### src/rtl/seq_pattern_tx.sv
// Serial "101" link transmitter: loads a frame over valid/ready, shifts it out MSB-first
// one bit per clock, and counts overlapping "101" patterns actually driven on the line.
module seq_pattern_tx #(
  parameter int WIDTH = 32,
  parameter int LEN_W = 6,
  parameter int HIT_W = 8
) (
  input  logic             clk,
  input  logic             reset,
  input  logic             load_valid,
  output logic             load_ready,
  input  logic [WIDTH-1:0] load_data,
  input  logic [LEN_W-1:0] load_len,
  input  logic             clr_hits,
  output logic             tx_seq,
  output logic             tx_valid,
  output logic             done,
  output logic [HIT_W-1:0] hit_count
);

  typedef enum logic {IDLE, SHIFT} state_t;

  localparam logic [LEN_W-1:0] WIDTH_L = LEN_W'(WIDTH);

  state_t           state, state_nxt;
  logic [WIDTH-1:0] shift_reg, shift_nxt;
  logic [LEN_W-1:0] bits_left, bits_nxt;
  logic             tx_seq_nxt, tx_valid_nxt, done_nxt;
  logic [LEN_W-1:0] len_eff;
  logic [WIDTH-1:0] aligned;
  logic             accept;
  logic [1:0]       hist;
  logic             hit;

  // Left-justify the frame so its first bit sits in the MSB of the shifter.
  always_comb begin
    len_eff = load_len;
    if (load_len == '0 || load_len > WIDTH_L) len_eff = WIDTH_L;
    aligned = load_data << (WIDTH_L - len_eff);
  end

  always_comb begin
    load_ready = (state == IDLE) || (state == SHIFT && bits_left == LEN_W'(1));
    accept     = load_valid && load_ready;
  end

  // bits_left counts the bits still on the line, including the one showing now.
  always_comb begin
    state_nxt    = state;
    shift_nxt    = shift_reg;
    bits_nxt     = bits_left;
    tx_seq_nxt   = 1'b0;
    tx_valid_nxt = 1'b0;
    done_nxt     = 1'b0;
    if (accept) begin
      state_nxt    = SHIFT;
      tx_seq_nxt   = aligned[WIDTH-1];
      shift_nxt    = aligned << 1;
      bits_nxt     = len_eff;
      tx_valid_nxt = 1'b1;
      done_nxt     = (len_eff == LEN_W'(1));
    end else begin
      case (state)
        SHIFT: begin
          if (bits_left == LEN_W'(1)) begin
            state_nxt = IDLE;
            bits_nxt  = '0;
            shift_nxt = '0;
          end else begin
            tx_seq_nxt   = shift_reg[WIDTH-1];
            shift_nxt    = shift_reg << 1;
            bits_nxt     = bits_left - LEN_W'(1);
            tx_valid_nxt = 1'b1;
            done_nxt     = (bits_left == LEN_W'(2));
          end
        end
        default: ;
      endcase
    end
  end

  always_ff @(posedge clk or negedge reset) begin
    if (!reset) begin
      state     <= IDLE;
      shift_reg <= '0;
      bits_left <= '0;
      tx_seq    <= 1'b0;
      tx_valid  <= 1'b0;
      done      <= 1'b0;
    end else begin
      state     <= state_nxt;
      shift_reg <= shift_nxt;
      bits_left <= bits_nxt;
      tx_seq    <= tx_seq_nxt;
      tx_valid  <= tx_valid_nxt;
      done      <= done_nxt;
    end
  end

  // History shifts every cycle so idle gaps break patterns like a line-side detector.
  always_comb hit = ({hist, tx_seq} == 3'b101);

  always_ff @(posedge clk or negedge reset) begin
    if (!reset) begin
      hist      <= 2'b00;
      hit_count <= '0;
    end else begin
      hist <= {hist[0], tx_seq};
      if (clr_hits)
        hit_count <= '0;
      else if (hit && hit_count != '1)
        hit_count <= hit_count + HIT_W'(1);
    end
  end

endmodule
### config.mk
export PLATFORM = asap7
export DESIGN_NAME = seq_pattern_tx
export DESIGN_NICKNAME = d
export VERILOG_FILES = /design/src/rtl/seq_pattern_tx.sv
export SDC_FILE = /design/constraint.sdc
export NUM_CORES = 1
export LEC_CHECK = 0
export CORE_MARGIN = 1.5
export CORE_UTILIZATION = 44
export CORNER = TC
export DETAILED_ROUTE_END_ITERATION = 12
export DONT_BUFFER_PORTS = 1
export SLEW_MARGIN = 40
export SYNTH_ARGS = -nofsm -noshare
export SYNTH_HDL_FRONTEND = slang
export SYNTH_SLANG_ARGS = --single-unit
### constraint.sdc
# times in ps, capacitances in fF
create_clock -name clk -period 1104 [get_ports clk]
set_clock_uncertainty 15 [all_clocks]
set_input_delay 331.2 -clock clk [delete_from_list [all_inputs] [get_ports clk]]
set_output_delay 331.2 -clock clk [all_outputs]
set_load 1 [all_outputs]
==> results_dict.tcl <==
set metrics [dict create \
    hold_start "hist[0]" \
    async_reset_ff_frac 1.000 \
    worst-setup-path-type "in -> reg" \
    synth_seq_area_share 0.2759 \
    route.m3.wl_um 850 \
    clock_tree_from_tritoncts "built" \
    yosys.area.top_type_share 0.2759 \
    vdd_drop_max_mv 0.7687 \
    critical_path.startpoint_type "input pin" \
    crit_path_max_fanout 33 \
    slew_headroom 0.4772 \
    cts_made_buffers 5 \
    status "finished clean" \
    worstPathRequired_ps 1146 \
    grt_max_degree 51 \
    crit_path_top_delay_cell "OA211x2_ASAP7_75t_R" \
    place.detailed.instances 682 \
    cts_hold_buf 0 \
    post-synth-top-area-cell "DFFASRHQNx1_ASAP7_75t_R" \
    timing.max_cap.violations 0 \
    nets 641 \
    fmax_ghz 1.572 \
    area_added_between_synthesis_and_finish_pct 5.392 \
    total_i_o_pin_count 54 \
    route.detailed.drc 0 \
    antenna_cells_inserted 0 \
    rows 45 \
    syn-mean-instance-area_sq_um 0.1192 \
    dp_slack_ps 412.7 \
    static-leakage-power_uw 0.05195 \
    grtUsageTotal 0.08581 \
    timing.hold.worst.class "reg -> reg" \
    global_route_wire_length_before_repair_um 2696 \
    final_cell_area_sq_um 72.39 \
    design.core.area_sq_um 151.6 \
    min_delay_path_depth 1 \
    end_point_of_the_worst_hold_path "hist[1]" \
    starting_utilization_of_the_core_area 0.4532 \
    yosys_reg_bits 50 \
    cts_setup_buffers 0 \
    routed-via-count 5845 \
    die_height_um 15.49 \
    largest_register_ff_count 31 \
    min_period_ps 636.3 \
    detailed_place.area_sq_um 71.63 \
    setup_ws_ps 467.7 \
    drt_iter0_markers 199 \
    avgViaCountPerCell 8.471 \
    clk-insertion-delay-late_ps 61 \
    post-route-period-util 0.5764 \
    endpoint_kind "flop" \
    detailroute.wirelength.m4_um 202 \
    finalHoldWorstSlack_ps 30.84 \
    route.detailed.wl_per_inst_um 2.539 \
    drt.antenna.violating_nets 0 \
    cpPeakStageDelay_ps 60 \
    post_synthesis_cell_area_sq_um 68.69 \
    vias_in_the_first_global_route 5099 \
    clk_pin_slew_ps 31 \
    cts_buffer_depth 2 \
    synth_cell_type_count 38 \
    route.layer.m2.wl_um 647 \
    drv_slew 0 \
    setup_violations 0 \
    gpl.final_weighted_congestion 0.5842 \
    reg2reg_setup_slack_ps 684 \
    final_hold_viol_count 0 \
    synth.area.top_cells "DFFASRHQNx1_ASAP7_75t_R 28%, AND3x1_ASAP7_75t_R 9.6%, OR3x1_ASAP7_75t_R 9.2%" \
    r2r_start "bits_left[2]" \
    hpwlAfterDp_um 1331 \
    final_layout_size_suffix_gt1_frac 0.2633 \
    yosysWarningCount 1 \
    die_width_um 15.49 \
    final_cell_count_no_fill 690 \
    cts_num_sinks 50 \
    clock_tree.root_cell "BUFx4_ASAP7_75t_R" \
    overflow_after_grt 0 \
    crit_chain "INVx1 -> BUFx3 -> OAI21x1 -> OR2x2 -> AND2x2 -> OA211x2 -> AO221x1 -> OA21x2" \
    cts_max_level 2 \
    design.die.area_sq_um 240.1 \
    rsz_0062_raised_after_global_routing "no" \
    routed_wire_length_um 1752 \
    r2r_cells 9 \
    detail_route.first_pass.iterations 6 \
    synthCells 576 \
    cts_resized 0 \
    power_per_cell_area_nw_per_um2 3057 \
    reg2reg_to "shift_reg[27]" \
    most_frequently_used_flop_master_after_synthesis "DFFASRHQNx1_ASAP7_75t_R" \
    worstPathArrival_ps 678 \
    totalNegativeSetupSlack_ps 0 \
    timing_worst_slew_pin_value_ps 167.3 \
    place.port_buffers 0 \
]
[cells in the mapped netlist (2+ instances only)]
cell type                number
NOR3x1_ASAP7_75t_R            3
AND3x1_ASAP7_75t_R           75
OA22x2_ASAP7_75t_R            4
OAI21x1_ASAP7_75t_R           5
BUFx3_ASAP7_75t_R             7
OA33x2_ASAP7_75t_R            9
OA21x2_ASAP7_75t_R           46
AO32x1_ASAP7_75t_R           15
AO211x2_ASAP7_75t_R           2
DFFASRHQNx1_ASAP7_75t_R      50
BUFx6f_ASAP7_75t_R            2
OR3x1_ASAP7_75t_R            72
INVx1_ASAP7_75t_R            53
AND4x1_ASAP7_75t_R           13
OA31x2_ASAP7_75t_R            6
AO22x1_ASAP7_75t_R            4
OR2x2_ASAP7_75t_R            17
NOR2x1_ASAP7_75t_R            9
NAND2x1_ASAP7_75t_R          16
OA211x2_ASAP7_75t_R          34
AO221x1_ASAP7_75t_R          10
OR4x1_ASAP7_75t_R             5
AND2x2_ASAP7_75t_R            8
OA222x2_ASAP7_75t_R           3
AOI22x1_ASAP7_75t_R           3
AOI21x1_ASAP7_75t_R           9
AO21x1_ASAP7_75t_R           47
BUFx2_ASAP7_75t_R            39
[how the worst max path moves through the flow]
| stage | cells after the start | to | startpoint | slack, ps |
|---|---|---|---|---|
| finish | 8 | shift_reg[27] | load_len[5] | 468 |
| global route | 8 | shift_reg[27] | load_len[5] | 463 |
| CTS | 8 | shift_reg[27] | load_len[5] | 481 |
| floorplan | 10 | shift_reg[25] | load_len[2] | 481 |
| global placement | 7 | shift_reg[15] | load_len[0] | 412 |
| detailed placement | 8 | shift_reg[27] | load_len[5] | 413 |
[logic make-up (layout without fill, tap and decap cells)]
group | Yosys count | after routing | share of synthesized area
AO/OA/AOI/OAI | 199 | 199 | 0.3371
XOR/XNOR | 2 | 2 | 0.004882
buffers and inverters | 102 | 77 | 0.08937
flip-flops | 50 | 50 | 0.2759
other | 1 | 50 | 0.0006368
AND/OR/NAND/NOR | 222 | 222 | 0.2921
[power by group]
part	leakage [uW]	total (uW)	switching [uW]	internal, uW
registers	0.00804	82.6	11.0	71.6
logic	0.0430	110	51.7	58.5
clock network	0.000878	28.5	18.9	9.61
[worst max-delay path, delay by kind of cell]
family	cells	cell delay (ps)
compound gates	4	141
buf+inv	2	97
simple gates	2	86
[per-layer routing]
metal,up-vias,global-route usage,share of wire
M1,2149,-,-
M2,3223,0.1984,0.37
M3,435,0.1707,0.49
M4,38,0.02571,0.12
M5,0,0.02143,0.029
M6,0,0,0
M7,-,0,0
[area by class of cell]
type	instances	area, sq um
clock buffer	5	0.5103
clock inverter	3	0.2479
fill	816	79.17
inverter	54	2.391
multi-input combinational	423	43.55
sequential	50	18.95
tap	90	2.624
tie	50	2.187
timing repair buffer	15	1.925
[placed cells by master, fill, tap and decap left out, types with 6 or more instances in the layout]
cell,instances
OA31x2_ASAP7_75t_R,6
AO221x1_ASAP7_75t_R,10
OA21x2_ASAP7_75t_R,46
OA211x2_ASAP7_75t_R,34
BUFx6f_ASAP7_75t_R,8
AO21x1_ASAP7_75t_R,47
AND2x2_ASAP7_75t_R,8
DFFASRHQNx1_ASAP7_75t_R,50
AO32x1_ASAP7_75t_R,15
AND4x1_ASAP7_75t_R,13
NOR2x1_ASAP7_75t_R,9
NAND2x1_ASAP7_75t_R,16
OR2x2_ASAP7_75t_R,17
OR3x1_ASAP7_75t_R,72
OA33x2_ASAP7_75t_R,9
INVx1_ASAP7_75t_R,53
TIEHIx1_ASAP7_75t_R,50
AND3x1_ASAP7_75t_R,75
AOI21x1_ASAP7_75t_R,9
[metrics by stage]
stage	total power, uW	util
after global placement	190.8	0.4611
after detailed placement	193.6	0.4726
final	221.3	0.4776
after CTS	221.3	0.4776
after global routing	229.3	0.4776
after floorplan	183.1	-
Power figures use the tool's default switching activity.
